This design was run with a modified .lib file in place of the original IHP SG13G2 PDK's. Gate delays, capacitances and power were changed (see the excerpt below), so these are not the results of the original IHP SG13G2. The PDK's .lef, .gds and wire RC files are unchanged.

$ cat config.mk
export PLATFORM = ihp-sg13g2
export DESIGN_NAME = mult_seq_ctrl
export DESIGN_NICKNAME = d
export VERILOG_FILES = /design/src/rtl/mult_seq_ctrl.sv
export SDC_FILE = /design/constraint.sdc
export NUM_CORES = 1
export LEC_CHECK = 0
export BUFFER_PORTS_ARGS = -buffer_cell sg13g2_buf_2
export CAP_MARGIN = 10
export CORE_MARGIN = 25
export CORE_UTILIZATION = 60
export DETAILED_ROUTE_END_ITERATION = 16
export LIB_FILES = /design/modified/sg13g2_stdcell_typ_1p20V_25C.lib
export PLACE_DENSITY = 0.91
export SLEW_MARGIN = 15
export SYNTH_ARGS = -nofsm -noshare
export SYNTH_HDL_FRONTEND = slang
export SYNTH_SLANG_ARGS = --single-unit
$ cat constraint.sdc
create_clock -name clk -period 2.3 [get_ports clk]
set_input_delay 0.115 -clock clk [delete_from_list [all_inputs] [get_ports clk]]
set_output_delay 0.115 -clock clk [all_outputs]
set_load 0.01 [all_outputs]
$ cat src/rtl/mult_seq_ctrl.sv
// Sequential shift-and-add unsigned multiplier: one partial-product step per clock,
// WIDTH steps per operation, product and overflow flag delivered with a one-cycle done pulse.
module mult_seq_ctrl #(
  parameter int WIDTH = 4
) (
  input  logic               clk,
  input  logic               rst_n,
  input  logic               start,
  input  logic [WIDTH-1:0]   b,
  input  logic [WIDTH-1:0]   c,
  output logic               busy,
  output logic               done,
  output logic [2*WIDTH-1:0] s,
  output logic               cout
);

  localparam int CW = (WIDTH > 2) ? $clog2(WIDTH) : 1;
  localparam logic [CW-1:0] LAST_STEP = CW'(WIDTH - 1);

  typedef enum logic [1:0] {
    IDLE,
    CALC,
    DONE
  } state_t;

  state_t               state_q, state_d;
  logic [WIDTH-1:0]     m_q, m_d;
  logic [WIDTH-1:0]     q_q, q_d;
  logic [WIDTH:0]       a_q, a_d;
  logic [CW-1:0]        cnt_q, cnt_d;
  logic                 busy_q, busy_d;
  logic                 done_q, done_d;
  logic [2*WIDTH-1:0]   s_q, s_d;
  logic                 cout_q, cout_d;
  logic [WIDTH:0]       sum;

  // A's top bit is always zero after the shift, so adding the full register
  // gives the same WIDTH+1-bit sum as adding only its lower WIDTH bits.
  assign sum = a_q + {1'b0, (q_q[0] ? m_q : '0)};

  always_comb begin
    // NOTE: every _d gets a default from its _q first so no path leaves a
    // variable unassigned, which would otherwise infer a latch.
    state_d = state_q;
    m_d     = m_q;
    q_d     = q_q;
    a_d     = a_q;
    cnt_d   = cnt_q;
    busy_d  = busy_q;
    done_d  = done_q;
    s_d     = s_q;
    cout_d  = cout_q;

    unique case (state_q)
      IDLE: begin
        if (start) begin
          m_d     = b;
          q_d     = c;
          a_d     = '0;
          cnt_d   = '0;
          busy_d  = 1'b1;
          state_d = CALC;
        end
      end
      CALC: begin
        // Right shift of carry:sum:Q; the carry lands in A's MSB-1 and is never lost.
        a_d   = {1'b0, sum[WIDTH:1]};
        q_d   = {sum[0], q_q[WIDTH-1:1]};
        cnt_d = cnt_q + 1'b1;
        if (cnt_q == LAST_STEP) begin
          busy_d  = 1'b0;
          done_d  = 1'b1;
          s_d     = {sum, q_q[WIDTH-1:1]};
          cout_d  = |sum[WIDTH:1];
          state_d = DONE;
        end
      end
      DONE: begin
        done_d  = 1'b0;
        state_d = IDLE;
      end
      default: state_d = IDLE;
    endcase
  end

  // NOTE: sequential state uses non-blocking assignments so every flop samples
  // the pre-edge values regardless of statement order.
  always_ff @(posedge clk or negedge rst_n) begin
    if (!rst_n) begin
      state_q <= IDLE;
      m_q     <= '0;
      q_q     <= '0;
      a_q     <= '0;
      cnt_q   <= '0;
      busy_q  <= 1'b0;
      done_q  <= 1'b0;
      s_q     <= '0;
      cout_q  <= 1'b0;
    end else begin
      state_q <= state_d;
      m_q     <= m_d;
      q_q     <= q_d;
      a_q     <= a_d;
      cnt_q   <= cnt_d;
      busy_q  <= busy_d;
      done_q  <= done_d;
      s_q     <= s_d;
      cout_q  <= cout_d;
    end
  end

  assign busy = busy_q;
  assign done = done_q;
  assign s    = s_q;
  assign cout = cout_q;

endmodule

$ cat ihp-sg13g2_excerpts/config.mk
# From ihp-sg13g2/config.mk (excerpt)
# A value set with ?= is a default, which the design's own settings replace.
export DONT_USE_CELLS += \
sg13g2_lgcp_1 \
sg13g2_sighold \
sg13g2_slgcp_1 \
sg13g2_dfrbp_2
export IO_PLACER_V ?= Metal2
export IO_PLACER_H ?= Metal3
export MIN_ROUTING_LAYER    ?= Metal2
export MAX_ROUTING_LAYER    ?= Metal5
$ cat ihp-sg13g2_excerpts/tech.lef
# From ihp-sg13g2/lef/sg13g2_tech.lef (excerpt)
LAYER Metal2
  TYPE ROUTING ;
  DIRECTION VERTICAL ;
  PITCH 0.48 ;
  WIDTH 0.20 ;
END Metal2
LAYER Metal3
  TYPE ROUTING ;
  DIRECTION HORIZONTAL ;
  PITCH 0.42 ;
  WIDTH 0.20 ;
END Metal3
LAYER Metal4
  TYPE ROUTING ;
  DIRECTION VERTICAL ;
  PITCH 0.48 ;
  WIDTH 0.20 ;
END Metal4
LAYER Metal5
  TYPE ROUTING ;
  DIRECTION HORIZONTAL ;
  PITCH 0.42 ;
  WIDTH 0.20 ;
END Metal5
# From ihp-sg13g2/lef/sg13g2_stdcell.lef (excerpt)
SITE CoreSite
  CLASS CORE ;
  SIZE 0.48 BY 3.78 ;
END CoreSite
$ cat ihp-sg13g2_excerpts/setRC.tcl
# From ihp-sg13g2/setRC.tcl (excerpt)
# Resistance in kohm and capacitance in pF, per um of wire. Final timing uses extracted values instead.
set_layer_rc -layer Metal2 -resistance 2.53519E-03 -capacitance 1.69121E-04
set_layer_rc -layer Metal3 -resistance 1.54329E-03 -capacitance 1.82832E-04
set_layer_rc -layer Metal4 -resistance 6.31424E-04 -capacitance 1.66454E-04
set_layer_rc -layer Metal5 -resistance 6.84051E-04 -capacitance 8.57431E-05
set_wire_rc -signal -resistance 2.07259E-03 -capacitance 1.73072E-04
set_wire_rc -clock -resistance 2.48603E-03 -capacitance 1.44812E-04
$ cat ihp-sg13g2_excerpts/modified/cells.lib
/* modified .lib: these are not the original PDK's values */
/* Excerpt of the modified library that the flow read. It holds, for a selection of cell families,
   the type with the most instances after synthesis of run 1. Some cells of the worst setup path
   after layout of run 1 are included. Some of that path's arcs have their delay table, with only
   the index points near the path's slews and loads. The other tables are samples, cut to their
   first index points. Other cells, attributes and tables are omitted. */
/* /design/modified/sg13g2_stdcell_typ_1p20V_25C.lib (modified) */
library (sg13g2_stdcell_typ_1p20V_25C) {
  delay_model : table_lookup;
  capacitive_load_unit (1,pf);
  leakage_power_unit : "1pW";
  time_unit : "1ns";
  voltage_unit : "1V";
  input_threshold_pct_fall : 50;
  input_threshold_pct_rise : 50;
  nom_voltage : 1.2;
  output_threshold_pct_fall : 50;
  output_threshold_pct_rise : 50;
  slew_lower_threshold_pct_fall : 20;
  slew_lower_threshold_pct_rise : 20;
  slew_upper_threshold_pct_fall : 80;
  slew_upper_threshold_pct_rise : 80;
  power_lut_template (POWER_7x7ds1) {
    variable_1 : input_transition_time;
    variable_2 : total_output_net_capacitance;
  }
  lu_table_template (TIMING_DELAY_7x7ds1) {
    variable_1 : input_net_transition;
    variable_2 : total_output_net_capacitance;
  }
  power_lut_template (passive_POWER_7x1ds1) {
    variable_1 : input_transition_time;
  }
  cell (sg13g2_a21oi_1) {
    area : 9.072;
    cell_leakage_power : 77.8444;
    pin (Y) {
      direction : "output";
      function : "!((A1*A2)+B1)";
      max_capacitance : 0.3;
      timing () {
        related_pin : "A1";
        timing_sense : negative_unate;
        timing_type : combinational;
        cell_rise (TIMING_DELAY_7x7ds1) {
          index_1 ("0.0186, 0.0966, 0.174");
          index_2 ("0.001, 0.0234");
          values ( \
            "0.0351826, 0.134027", \
            "0.0544859, 0.158371", \
            "0.0650524, 0.178839" \
          );
        }
      }
    }
    pin (A1) {
      direction : "input";
      capacitance : 0.00328517;
      rise_capacitance : 0.00325465;
      fall_capacitance : 0.00331569;
    }
    pin (A2) {
      direction : "input";
      capacitance : 0.00332394;
      rise_capacitance : 0.00337444;
      fall_capacitance : 0.00327344;
    }
    pin (B1) {
      direction : "input";
      capacitance : 0.00313734;
      rise_capacitance : 0.00321419;
      fall_capacitance : 0.00306049;
    }
  }
  cell (sg13g2_and2_1) {
    area : 9.072;
    cell_leakage_power : 67.4289;
    pin (X) {
      direction : "output";
      function : "(A*B)";
      max_capacitance : 0.3;
      timing () {
        related_pin : "A";
        timing_sense : positive_unate;
        timing_type : combinational;
        cell_rise (TIMING_DELAY_7x7ds1) {
          index_1 ("0.0186, 0.0966");
          index_2 ("0.001, 0.0234, 0.039");
          values ( \
            "0.0881757, 0.179659, 0.237784", \
            "0.130988, 0.223766, 0.28179" \
          );
        }
      }
    }
    pin (A) {
      direction : "input";
      capacitance : 0.00205947;
      rise_capacitance : 0.00206094;
      fall_capacitance : 0.002058;
    }
    pin (B) {
      direction : "input";
      capacitance : 0.00205426;
      rise_capacitance : 0.0020975;
      fall_capacitance : 0.00201102;
    }
  }
  cell (sg13g2_buf_1) {
    area : 7.2576;
    pin (X) {
      direction : "output";
      function : "A";
      max_capacitance : 0.3;
      timing () {
        related_pin : "A";
        timing_sense : positive_unate;
        timing_type : combinational;
        cell_fall (TIMING_DELAY_7x7ds1) {
          index_1 ("0.0966, 0.174");
          index_2 ("0.001, 0.0234, 0.039, 0.0648");
          values ( \
            "0.064111, 0.106602, 0.132814, 0.175894", \
            "0.0790658, 0.122598, 0.148892, 0.192086" \
          );
        }
      }
    }
    pin (A) {
      direction : "input";
      capacitance : 0.00181071;
      rise_capacitance : 0.00183418;
      fall_capacitance : 0.00178724;
    }
  }
  cell (sg13g2_buf_4) {
    area : 14.5152;
    cell_leakage_power : 121.447;
    pin (X) {
      direction : "output";
      function : "A";
      max_capacitance : 1.2;
    }
    pin (A) {
      direction : "input";
      capacitance : 0.00296172;
      rise_capacitance : 0.00308736;
      fall_capacitance : 0.00283609;
    }
  }
  cell (sg13g2_dfrbpq_1) {
    area : 48.9888;
    cell_leakage_power : 199.101;
    pin (Q) {
      direction : "output";
      function : "IQ";
      max_capacitance : 0.3;
      timing () {
        related_pin : "CLK";
        timing_sense : non_unate;
        timing_type : rising_edge;
        cell_rise (TIMING_DELAY_7x7ds1) {
          index_1 ("0.0186, 0.0966");
          index_2 ("0.001, 0.0234, 0.039, 0.0648");
          values ( \
            "0.167254, 0.237065, 0.283413, 0.360314", \
            "0.207455, 0.277881, 0.324353, 0.400871" \
          );
        }
      }
    }
    pin (CLK) {
      direction : "input";
      capacitance : 0.00274198;
      rise_capacitance : 0.00293966;
      fall_capacitance : 0.00251136;
      internal_power () {
        rise_power (passive_POWER_7x1ds1) {
          index_1 ("0.0186, 0.0966");
          values ( \
            "0.0109363, 0.0105539" \
          );
        }
      }
    }
    pin (D) {
      direction : "input";
      capacitance : 0.00140542;
      rise_capacitance : 0.00139543;
      fall_capacitance : 0.00141542;
    }
    pin (RESET_B) {
      direction : "input";
      capacitance : 0.00503579;
      rise_capacitance : 0.00504562;
      fall_capacitance : 0.0050276;
    }
    ff (IQ,IQN) {
      clear : "RESET_B'";
      clocked_on : "CLK";
      next_state : "D";
    }
  }
  cell (sg13g2_inv_1) {
    area : 5.4432;
    cell_leakage_power : 22.6812;
    pin (Y) {
      direction : "output";
      function : "!(A)";
      max_capacitance : 0.3;
      timing () {
        related_pin : "A";
        timing_sense : negative_unate;
        timing_type : combinational;
        cell_rise (TIMING_DELAY_7x7ds1) {
          index_1 ("0.0186, 0.0966, 0.174");
          index_2 ("0.001, 0.0234, 0.039");
          values ( \
            "0.01748, 0.0721624, 0.108916", \
            "0.0338584, 0.108272, 0.146491", \
            "0.0420404, 0.136876, 0.179551" \
          );
        }
      }
    }
    pin (A) {
      direction : "input";
      capacitance : 0.0030395;
      rise_capacitance : 0.00309435;
      fall_capacitance : 0.00298465;
    }
  }
  cell (sg13g2_mux2_1) {
    area : 18.144;
    cell_leakage_power : 96.0722;
    pin (X) {
      direction : "output";
      function : "(!S*A0)+(S*A1)";
      max_capacitance : 0.3;
      timing () {
        related_pin : "A0";
        timing_sense : positive_unate;
        timing_type : combinational;
        cell_rise (TIMING_DELAY_7x7ds1) {
          index_1 ("0.0186, 0.0966, 0.174");
          index_2 ("0.001, 0.0234");
          values ( \
            "0.099536, 0.188509", \
            "0.144279, 0.233672", \
            "0.174726, 0.265244" \
          );
        }
      }
      internal_power () {
        related_pin : "S";
        rise_power (POWER_7x7ds1) {
          index_1 ("0.0186, 0.0966, 0.174");
          index_2 ("0.001, 0.0234");
          values ( \
            "0.0105291, 0.0109705", \
            "0.0104231, 0.0108422", \
            "0.0103869, 0.0107239" \
          );
        }
      }
    }
    pin (A0) {
      direction : "input";
      capacitance : 0.00294738;
      rise_capacitance : 0.00299239;
      fall_capacitance : 0.00290236;
    }
    pin (A1) {
      direction : "input";
      capacitance : 0.00305769;
      rise_capacitance : 0.00310251;
      fall_capacitance : 0.00301286;
    }
    pin (S) {
      direction : "input";
      capacitance : 0.00535333;
      rise_capacitance : 0.00540239;
      fall_capacitance : 0.00530427;
    }
  }
  cell (sg13g2_nand2_1) {
    area : 7.2576;
    cell_leakage_power : 50.3723;
    pin (Y) {
      direction : "output";
      function : "!(A*B)";
      max_capacitance : 0.3;
      internal_power () {
        related_pin : "B";
        rise_power (POWER_7x7ds1) {
          index_1 ("0.0186, 0.0966, 0.174");
          index_2 ("0.001, 0.0234, 0.039");
          values ( \
            "0.00122762, 0.00132047, 0.00130493", \
            "0.00113161, 0.0012348, 0.00123807", \
            "0.00120483, 0.00119599, 0.00121934" \
          );
        }
      }
    }
    pin (A) {
      direction : "input";
      capacitance : 0.00314566;
      rise_capacitance : 0.00319113;
      fall_capacitance : 0.0031002;
    }
    pin (B) {
      direction : "input";
      capacitance : 0.00324615;
      rise_capacitance : 0.00337467;
      fall_capacitance : 0.00311762;
    }
  }
  cell (sg13g2_nand4_1) {
    area : 10.8864;
    pin (Y) {
      direction : "output";
      function : "!(A*B*C*D)";
      max_capacitance : 0.3;
      timing () {
        related_pin : "D";
        timing_sense : negative_unate;
        timing_type : combinational;
        cell_fall (TIMING_DELAY_7x7ds1) {
          index_1 ("0.0186, 0.0966");
          index_2 ("0.001, 0.0234");
          values ( \
            "0.0746607, 0.234801", \
            "0.0979146, 0.260987" \
          );
        }
      }
    }
    pin (A) {
      direction : "input";
      capacitance : 0.00312942;
      rise_capacitance : 0.00316369;
      fall_capacitance : 0.00309514;
    }
    pin (B) {
      direction : "input";
      capacitance : 0.00328127;
      rise_capacitance : 0.00338661;
      fall_capacitance : 0.00317592;
    }
    pin (C) {
      direction : "input";
      capacitance : 0.00330169;
      rise_capacitance : 0.00342088;
      fall_capacitance : 0.00318249;
    }
    pin (D) {
      direction : "input";
      capacitance : 0.00326928;
      rise_capacitance : 0.00340218;
      fall_capacitance : 0.00313639;
    }
  }
  cell (sg13g2_nor2_1) {
    area : 7.2576;
    cell_leakage_power : 62.1926;
    pin (Y) {
      direction : "output";
      function : "!(A+B)";
      max_capacitance : 0.3;
    }
    pin (A) {
      direction : "input";
      capacitance : 0.00270621;
      rise_capacitance : 0.00268084;
      fall_capacitance : 0.00273157;
    }
    pin (B) {
      direction : "input";
      capacitance : 0.00259796;
      rise_capacitance : 0.00266357;
      fall_capacitance : 0.00253235;
    }
  }
  cell (sg13g2_nor2b_2) {
    area : 12.7008;
    pin (Y) {
      direction : "output";
      function : "!(A+!B_N)";
      max_capacitance : 0.6;
      timing () {
        related_pin : "B_N";
        timing_sense : positive_unate;
        timing_type : combinational;
        cell_rise (TIMING_DELAY_7x7ds1) {
          index_1 ("0.0186, 0.0966, 0.174");
          index_2 ("0.001, 0.0468, 0.078");
          values ( \
            "0.0659881, 0.179745, 0.255175", \
            "0.0979306, 0.211787, 0.287456", \
            "0.119137, 0.233659, 0.3093" \
          );
        }
      }
    }
    pin (A) {
      direction : "input";
      capacitance : 0.00504777;
      rise_capacitance : 0.0051869;
      fall_capacitance : 0.00490864;
    }
    pin (B_N) {
      direction : "input";
      capacitance : 0.00238562;
      rise_capacitance : 0.00242527;
      fall_capacitance : 0.00234597;
    }
  }
  cell (sg13g2_o21ai_1) {
    area : 9.072;
    cell_leakage_power : 62.0536;
    pin (Y) {
      direction : "output";
      function : "!((A1+A2)*B1)";
      max_capacitance : 0.3;
      timing () {
        related_pin : "A1";
        timing_sense : negative_unate;
        timing_type : combinational;
        cell_rise (TIMING_DELAY_7x7ds1) {
          index_1 ("0.0186, 0.0966, 0.174");
          index_2 ("0.001, 0.0234, 0.039");
          values ( \
            "0.0721888, 0.241517, 0.357463", \
            "0.102976, 0.276515, 0.392766", \
            "0.122995, 0.306466, 0.423143" \
          );
        }
      }
    }
    pin (A1) {
      direction : "input";
      capacitance : 0.0028321;
      rise_capacitance : 0.00290991;
      fall_capacitance : 0.00275429;
    }
    pin (A2) {
      direction : "input";
      capacitance : 0.0028061;
      rise_capacitance : 0.00296313;
      fall_capacitance : 0.00264907;
    }
    pin (B1) {
      direction : "input";
      capacitance : 0.00269609;
      rise_capacitance : 0.00277168;
      fall_capacitance : 0.0026205;
    }
  }
  cell (sg13g2_or2_1) {
    area : 9.072;
    cell_leakage_power : 72.3838;
    pin (X) {
      direction : "output";
      function : "(A+B)";
      max_capacitance : 0.3;
      timing () {
        related_pin : "A";
        timing_sense : positive_unate;
        timing_type : combinational;
        cell_rise (TIMING_DELAY_7x7ds1) {
          index_1 ("0.0186, 0.0966, 0.174");
          index_2 ("0.001, 0.0234, 0.039");
          values ( \
            "0.0428387, 0.0929792, 0.125988", \
            "0.0710831, 0.121621, 0.154671", \
            "0.0892977, 0.140497, 0.173515" \
          );
        }
      }
    }
    pin (A) {
      direction : "input";
      capacitance : 0.00202437;
      rise_capacitance : 0.00201663;
      fall_capacitance : 0.00203212;
    }
    pin (B) {
      direction : "input";
      capacitance : 0.00188364;
      rise_capacitance : 0.00192615;
      fall_capacitance : 0.00184112;
    }
  }
  cell (sg13g2_xnor2_1) {
    area : 14.5152;
    cell_leakage_power : 74.0115;
    pin (Y) {
      direction : "output";
      function : "!(A^B)";
      max_capacitance : 0.3;
      timing () {
        related_pin : "A";
        timing_sense : non_unate;
        timing_type : combinational;
        cell_rise (TIMING_DELAY_7x7ds1) {
          index_1 ("0.0186, 0.0966, 0.174");
          index_2 ("0.001, 0.0234, 0.039");
          values ( \
            "0.0761545, 0.260981, 0.386886", \
            "0.114713, 0.306016, 0.432431", \
            "0.138666, 0.344914, 0.47242" \
          );
        }
      }
    }
    pin (A) {
      direction : "input";
      capacitance : 0.00432878;
      rise_capacitance : 0.00435433;
      fall_capacitance : 0.00430322;
    }
    pin (B) {
      direction : "input";
      capacitance : 0.003918;
      rise_capacitance : 0.0039344;
      fall_capacitance : 0.0039016;
    }
  }
}
# results with the modified .lib
-- Word-level counts from Yosys, hierarchy flattened
Cells that the tools add are included.
- bits in registers: 28
- bits in latches: 0
- RAM bits: 0
- bits in read-only memories: 0
- input bits: 11
- word-level logic and storage cells: 41
- memories: 0
- add/sub/neg operators: 2
- $mul: 0
- divide/modulo/power cells: 0
- $lt $le $gt $ge: 0
- eq/ne operators: 5
- shift-type cells: 0
- multiplexer cells: 15
- bitwise operators: 0
- reductions and logical operators: 10
- operators with widths (operator ; count):
    5-bit one-hot mux with 2 select lines ; 1
    2-bit AND reduction ; 5
    4-bit 2-to-1 mux ; 2
    2-bit one-hot mux with 2 select lines ; 2
    4-bit one-hot mux with 2 select lines ; 1
    2-bit 2-to-1 mux ; 3
    5-bit by 4-bit adder with 5-bit output ; 1
    5-bit 2-to-1 mux ; 1
    2-bit == test, second input constant ; 2
    2-bit inequality test, second input constant ; 2
    1-bit one-hot mux with 2 select lines ; 2
    2-bit nonzero test ; 2
    4-bit OR reduction ; 1
    1-bit 2-to-1 mux ; 3
    3-bit AND reduction ; 1
    2-bit by 1-bit adder with 2-bit output, second input constant ; 1
    2-bit by 1-bit == test with 1-bit output, second input constant ; 1
    2-bit zero test ; 1

-- Logic depth before layout (Yosys ltp)
Gate-level depths: netlist of run 1.
- word-level depth: 3
- mapped depth: 7
- depth with buffers taken out: 5

-- Worst setup path after synthesis of run 1
OpenSTA, ideal clock, no wires.
- path kind: register to register
- from: reg a_q[1]
- to: reg a_q[1]
- arrival time: 0.791 ns
- data required time: 2.160 ns
- setup slack: 1.369 ns
- stages on the path, launching flop included: 6
- path buffers: 0
- path through: dfrbpq_1 > a22oi_1 > or2_1 > mux2_1 > xor2_1 > o21ai_1
- word-level cells in the longest chain between the ends: 2
- RTL lines (element ; line ; source):
    from (decl) ; 29 ; logic [WIDTH:0] a_q, a_d;
    from (signal assigned) ; 93 ; a_q <= '0;
    from (signal assigned) ; 103 ; a_q <= a_d;
    5-bit by 4-bit adder with 5-bit output ; 39 ; assign sum = a_q + {1'b0, (q_q[0] ? m_q : '0)};
    5-bit one-hot mux with 2 select lines ; 54 ; unique case (state_q)
No other way between the ends.
A chain may end at the register's enable or synchronous reset.

-- Worst setup path in the final report of run 1
- from: reg state_q[0]
- to: reg s_q[6] (netlist: s[6])
- word-level cells in the longest chain between the ends: 2
- RTL lines (element ; line ; source):
    from (decl) ; 26 ; state_t state_q, state_d;
    from (signal assigned) ; 100 ; state_q <= state_d;
    2-bit by 1-bit == test with 1-bit output ; 54 ;
    2-bit AND reduction (no line) ; - ;
    to (signal assigned) ; 97 ; s_q <= '0;
    to (signal assigned) ; 107 ; s_q <= s_d;
    to (decl) ; 33 ; logic [2*WIDTH-1:0] s_q, s_d;
No other way between the ends.

-- The excerpt's cells in the synthesized netlist of run 1
- instances and area (library cell ; count ; total area (um^2)):
    dfrbpq_1 ; 27 ; 1322.7
    nand2_1 ; 18 ; 130.6
    o21ai_1 ; 12 ; 108.9
    mux2_1 ; 11 ; 199.6
    nor2_1 ; 10 ; 72.6
    inv_1 ; 10 ; 54.4
    a21oi_1 ; 6 ; 54.4
    buf_4 ; 5 ; 72.6
    nand4_1 ; 4 ; 43.5
    and2_1 ; 4 ; 36.3
    or2_1 ; 3 ; 27.2
    buf_1 ; 3 ; 21.8
    xnor2_1 ; 2 ; 29.0
    nor2b_2 ; 1 ; 12.7
    types not in the excerpt (12) ; 26 ; 290.2
    total ; 142 ; 2476.5

-- Slew, load and delay along the final worst setup path of run 1
Extracted parasitics: loads include the wires, and delays are computed at the effective capacitance, not at the whole load.
- path kind: register to register
- clock arrival at the launching flip-flop: 0.1449 ns
- arc by arc (library cell ; arc ; transitions ; wire delay to the input (ns) ; input slew (ns) ; output load (pF) ; cell delay (ns) ; arrival at the output (ns)):
    dfrbpq_1 ; CLK to Q ; rise to rise ; 0.0000 ; 0.0535 ; 0.0274 ; 0.2673 ; 0.4122
    nor2b_2 ; B_N to Y ; rise to rise ; 0.0001 ; 0.1252 ; 0.0311 ; 0.1807 ; 0.5930
    nand3_1 ; C to Y ; rise to fall ; 0.0002 ; 0.1237 ; 0.0159 ; 0.1660 ; 0.7592
    buf_1 ; A to X ; fall to fall ; 0.0002 ; 0.1480 ; 0.0338 ; 0.1346 ; 0.8940
    nor2_1 ; B to Y ; fall to rise ; 0.0004 ; 0.0833 ; 0.0051 ; 0.0675 ; 0.9618
    nand4_1 ; D to Y ; rise to fall ; 0.0000 ; 0.0583 ; 0.0048 ; 0.1138 ; 1.0757
    nand3_1 ; B to Y ; fall to rise ; 0.0000 ; 0.0854 ; 0.0016 ; 0.0498 ; 1.1255
- arrival time: 1.1255 ns
- data required time: 2.3208 ns
- setup slack: 1.1952 ns

# results with the modified .lib
==> flow_summary.toml, run 1 <==
[clock_tree]
cts_hold_buffers = 0
cts_tree = "built"
clock-root-buffer = "buf_2"
clkSinkCount = 27
insertion_delay_ns = 0.15
numCtsBuffers = 5
htreeDepth = 2
cts_resized = 0
clk_path_buf_depth = 2
cts.clk_slew.worst_paths_ns = 0.06
post-cts-setup-buffers = 0

[floorplan]
die_area_um2 = 13050
row_count = 16
tapCellCount = 0
die-width_um = 114.2
die_height_um = 114.2
start_util = 0.6463
core-area_um2 = 3832
io_pins = 22

[finish]
drive_gt1_frac = 0.1667
diodes = 0
fin_area_um2 = 2682
synthToLayoutAreaGrowth_pct = 8.278
nets = 180
fin_cells = 168

[synthesis]
ys_types = 26
synth-simple-area-share = 0.1868
synth_comb_area_leader = "simple AND/OR/NAND/NOR gates"
yosys.area.top_type = "dfrbpq_1"
postSynthCellCount = 142
synth.area.top_cells = "dfrbpq_1, mux2_1, nand2_1"
synth_top_area_frac = 0.5341
synth-xor-area-share = 0.02344
synth_ff_type = "dfrbpq_1"
synthMostInstantiatedCell = "dfrbpq_1"
synth-compound-area-share = 0.1113
synth_area_per_cell_um2 = 17.44
synth_nets = 153
yosys-mux-area-fraction = 0.08059
synth_area_um2 = 2477
ys_warn_count = 1
synth_common_cells = "dfrbpq_1, nand2_1, o21ai_1"
yosysSeqAreaShare = 0.5341
ys_ff_latch = 27

[sta]
grt_setup_unrepaired = "no"
slew_headroom = 0.8504
min_period_over_period = 0.4803
worst_pin_slew_ns = 0.3751
finalSetupTns_ns = 0
maxSlewViolCount = 0
hold_viol = 0
fmax_mhz = 905.2
fanout_violations = 0
fin_ws_ns = 1.195
skew_ns = 0.007119
fin_crit_ns = 1.105
setup_violations = 0

[placement]
post-place-cells = 162
hpwl_mm = 3.463
portBuffers = 21
place_congestion = 0.5075
preCtsSetupSlack_ns = 1.226
postPlaceCellArea_um2 = 2622

[detailed_routing]
via_per_inst = 6.494
metal3_length_mm = 1.891
drt_iter0_drc = 82
wl_metal4_um = 180
wl_metal2_mm = 2.378
routedWlPerCell_um = 26.49
drtPass1Iterations = 4
routed_wl_mm = 4.451
via_count = 1091
drcViolationCount = 0
ant_nets = 0

[worst_setup_path]
critPathRequiredTime_ns = 2.32
end_kind = "register"
worstSetupPathType = "register to register"
reg2reg_slack_ns = 1.20
cp_max_fo = 7
start_kind = "register"
critPathArrivalTime_ns = 1.13

[min_path]
hold_class = "input pin to register"

[power]
peakVddDrop_mv = 3.734
p_per_area_nw_per_um2 = 659.6
leakagePower_nw = 49.09

[run]
maxCapViolations = 0

[global_routing]
gr-total-overflow = 0
grt_pass1_wl_mm = 7.164
grt_usage = 0.05119
grt_max_degree = 9
grt_pass1_vias = 1108
antenna_found_initial = 0

[status]
status = "finished, final reports clean"
## kinds of logic after synthesis
family / count (synthesis)
AND/OR/NAND/NOR: 54
AO/OA/AOI/OAI: 27
flip-flops: 27
buffers and inverters: 19
multiplexers: 11
XOR/XNOR: 4
## layout make-up
cell class / count / area [µm²]
repair buffers: 29 / 248.6
clock buffers: 6 / 59.88
flip-flops and latches: 27 / 1323
fillers: 190 / 1150
inverters: 10 / 54.43
multi-input cells: 96 / 996.1
## power by group
part	internal, W	switching (W)
Sequential	0.000921	0.000126
Combinational	0.000266	0.000325
Clock	0.0000393	0.0000915
Total	0.00123	0.000542
## layer usage
metal / track usage / share of wire / up-vias
Metal5: 0 / 0 / -
Metal4: 0 / 0.040 / 0
Metal3: 0.07531 / 0.42 / 39
Metal2: 0.1367 / 0.53 / 494
Metal1: - / - / 558
## metrics by stage
step	hold WS [ns]	total power, W	util
final	0.1330	0.001769	0.6998
after global routing	0.1184	0.001883	0.6998
after CTS	0.1313	0.001770	0.6998
after detailed placement	0.2817	0.001639	0.6842
after global placement	0.2810	0.001606	0.6842
after floorplan	0.2188	0.001477	-
## cell usage in the layout, fill, tap and decap left out, drive strengths merged
cell type and count:
nor4 1, or2 3, buf 35, nor2 10, a221oi 3, xnor2 2, a22oi 4, xor2 2
nand3b 1, and3 2, dfrbpq 27, nand2 18, nand2b 1, inv 10, mux2 11, nor3 1
nand3 6, a21oi 6, o21ai 12, a21o 2, nor2b 3, and2 4, nand4 4
## final timing paths
check,start,to,cells past startpoint
worst max-delay path,state_q[0]$_DFFE_PN0P_,s[6]$_DFFE_PN0P_,6
max in group asynchronous,rst_n,done$_DFFE_PN0P_,4
worst max register to register,state_q[0]$_DFFE_PN0P_,s[6]$_DFFE_PN0P_,6
worst min-delay path,c[3],q_q[3]$_DFFE_PN0P_,3
min in group asynchronous,rst_n,m_q[1]$_DFFE_PN0P_,1
worst min register to register,cout$_DFFE_PN0P_,cout$_DFFE_PN0P_,2
## sequential cells by signal (all words and copies together), names as in the netlist
signal and cells:
state_q 2, done 1, cout 1, a_q 4, m_q 4, cnt_q 2
s 8, busy 1, q_q 4
## worst max-delay path, cell delays in order, from the launching register on
cell and delay [ns]:
dfrbpq_1 0.27, nor2b_2 0.18, nand3_1 0.17, buf_1 0.13, nor2_1 0.07, nand4_1 0.11, nand3_1 0.05
Note: power is estimated with default switching activity, not from simulation.
==> run 2: changes to the inputs <==
CORE_UTILIZATION = 56   (was 60)
PLACE_DENSITY = 0.86   (was 0.91)
clock period = 1.1 ns   (was 2.3 ns; I/O delays follow)
# results with the modified .lib
==> flow_summary.toml, run 2 (same netlist as run 1, synthesis figures left out) <==
[floorplan]
start_util = 0.5861
die_area_um2 = 13570
row_count = 17
tapCellCount = 0
die_height_um = 116.5
die-width_um = 116.5
core-area_um2 = 4226
io_pins = 22

[clock_tree]
clock-root-buffer = "buf_2"
cts_tree = "built"
htreeDepth = 2
insertion_delay_ns = 0.15
clkSinkCount = 27
cts.clk_slew.worst_paths_ns = 0.06
clk_path_buf_depth = 2
cts_hold_buffers = 0
numCtsBuffers = 5

[placement]
place_congestion = 0.4793
preCtsSetupSlack_ns = 0.06724
portBuffers = 21
hpwl_mm = 3.506

[global_routing]
grt_pass1_vias = 1118
grt_pass1_wl_mm = 7.221
antenna_found_initial = 0
grt_max_degree = 9
grt_usage = 0.04683
gr-total-overflow = 0

[sta]
grt_setup_unrepaired = "no"
hold_slack_ns = 0.07459
slew_headroom = 0.9198
setup_violations = 0
fin_crit_ns = 1.045
worst_pin_slew_ns = 0.2011
fmax_mhz = 956.8
fanout_violations = 0
hold_viol = 0
maxSlewViolCount = 0
skew_ns = 0.006995
min_period_over_period = 0.9501
fin_ws_ns = 0.05485
finalSetupTns_ns = 0

[power]
p_per_area_nw_per_um2 = 1368
leakagePower_nw = 60.93
peakVddDrop_mv = 10.60
total_power_w = 0.003775

[worst_setup_path]
end_kind = "register"
critPathRequiredTime_ns = 1.11
start_kind = "register"
worstSetupPathType = "register to register"
critPathArrivalTime_ns = 1.05
cp_max_fo = 5
r2r-start = "m_q[1]$_DFFE_PN0P_"
critPathLaunch = "m_q[1]$_DFFE_PN0P_"
reg2reg_slack_ns = 0.05

[finish]
fillCellCount = 220
fin_util = 0.6531
largest_register_ffs = 8
final_cell_mix = "buf_2, dfrbpq_1, nand2_1"
nets = 189
diodes = 0
drive_gt1_frac = 0.1977
synthToLayoutAreaGrowth_pct = 11.43
final_common_cell = "buf_2"

[min_path]
min_from = "c[3]"
hold_class = "input pin to register"

[detailed_routing]
drcViolationCount = 0
routed_wl_mm = 4.534
via_per_inst = 6.492
drtPass1Iterations = 4
via_count = 1149
routedWlPerCell_um = 25.62
ant_nets = 0
drt_iter0_drc = 70

[status]
status = "finished, final reports clean"

[run]
maxCapViolations = 0
[run 2: cell types whose count changed in the layout (fill, tap and decap cells not counted)]
cell / delta
buf_1: +6
dfrbpq_1: -4
dfrbpq_2: +4
buf_2: +3
[run 2: cell type report]
type / count / area [µm²] / share of cell area
Timing Repair Buffer: 38 / 319.3 / 0.1157
Multi-Input combinational cell: 96 / 996.1 / 0.3609
Clock buffer: 6 / 59.88 / 0.02170
Sequential cell: 27 / 1330 / 0.4819
Inverter: 10 / 54.43 / 0.01972
[run 2: worst paths after layout]
path / end / cells after the start
worst max-delay path: a_q[1]$_DFFE_PN0P_ / 5
worst min-delay path: q_q[3]$_DFFE_PN0P_ / 3
worst max register to register: a_q[1]$_DFFE_PN0P_ / 5
worst min register to register: done$_DFFE_PN0P_ / 2
max in group asynchronous: s[1]$_DFFE_PN0P_ / 3
min in group asynchronous: m_q[3]$_DFFE_PN0P_ / 1
[run 2: critical path: stages (launching register included)]
cell and delay, ns:
dfrbpq_2 0.24, nor2_1 0.08, or2_1 0.09, mux2_1 0.21, xor2_1 0.17, o21ai_1 0.12
[run 2: routing by layer]
metal / track usage / wire length [µm] / up-vias
Metal1: - / - / 574
Metal2: 0.1207 / 2349 / 535
Metal3: 0.07226 / 2029 / 40
Metal4: 0 / 155 / 0
Metal5: 0 / 0 / -
[run 2: power by group]
group          internal, W  switching, W
Sequential         0.00194      0.000239
Clock            0.0000823      0.000194
Combinational     0.000594      0.000728
Total              0.00261       0.00116
[run 2: per-stage QoR]
step	area, µm²	instances
final	2760	177
after global routing	2760	177
after CTS	2727	174
after floorplan	2477	142
after global placement	2667	168
after detailed placement	2667	168
[run 2: timing repair]
item | 4_1_cts | 5_1_grt
endpoints found under the setup margin | 0 | 5
gates resized for setup | 0 | 4
setup buffers | 0 | 3
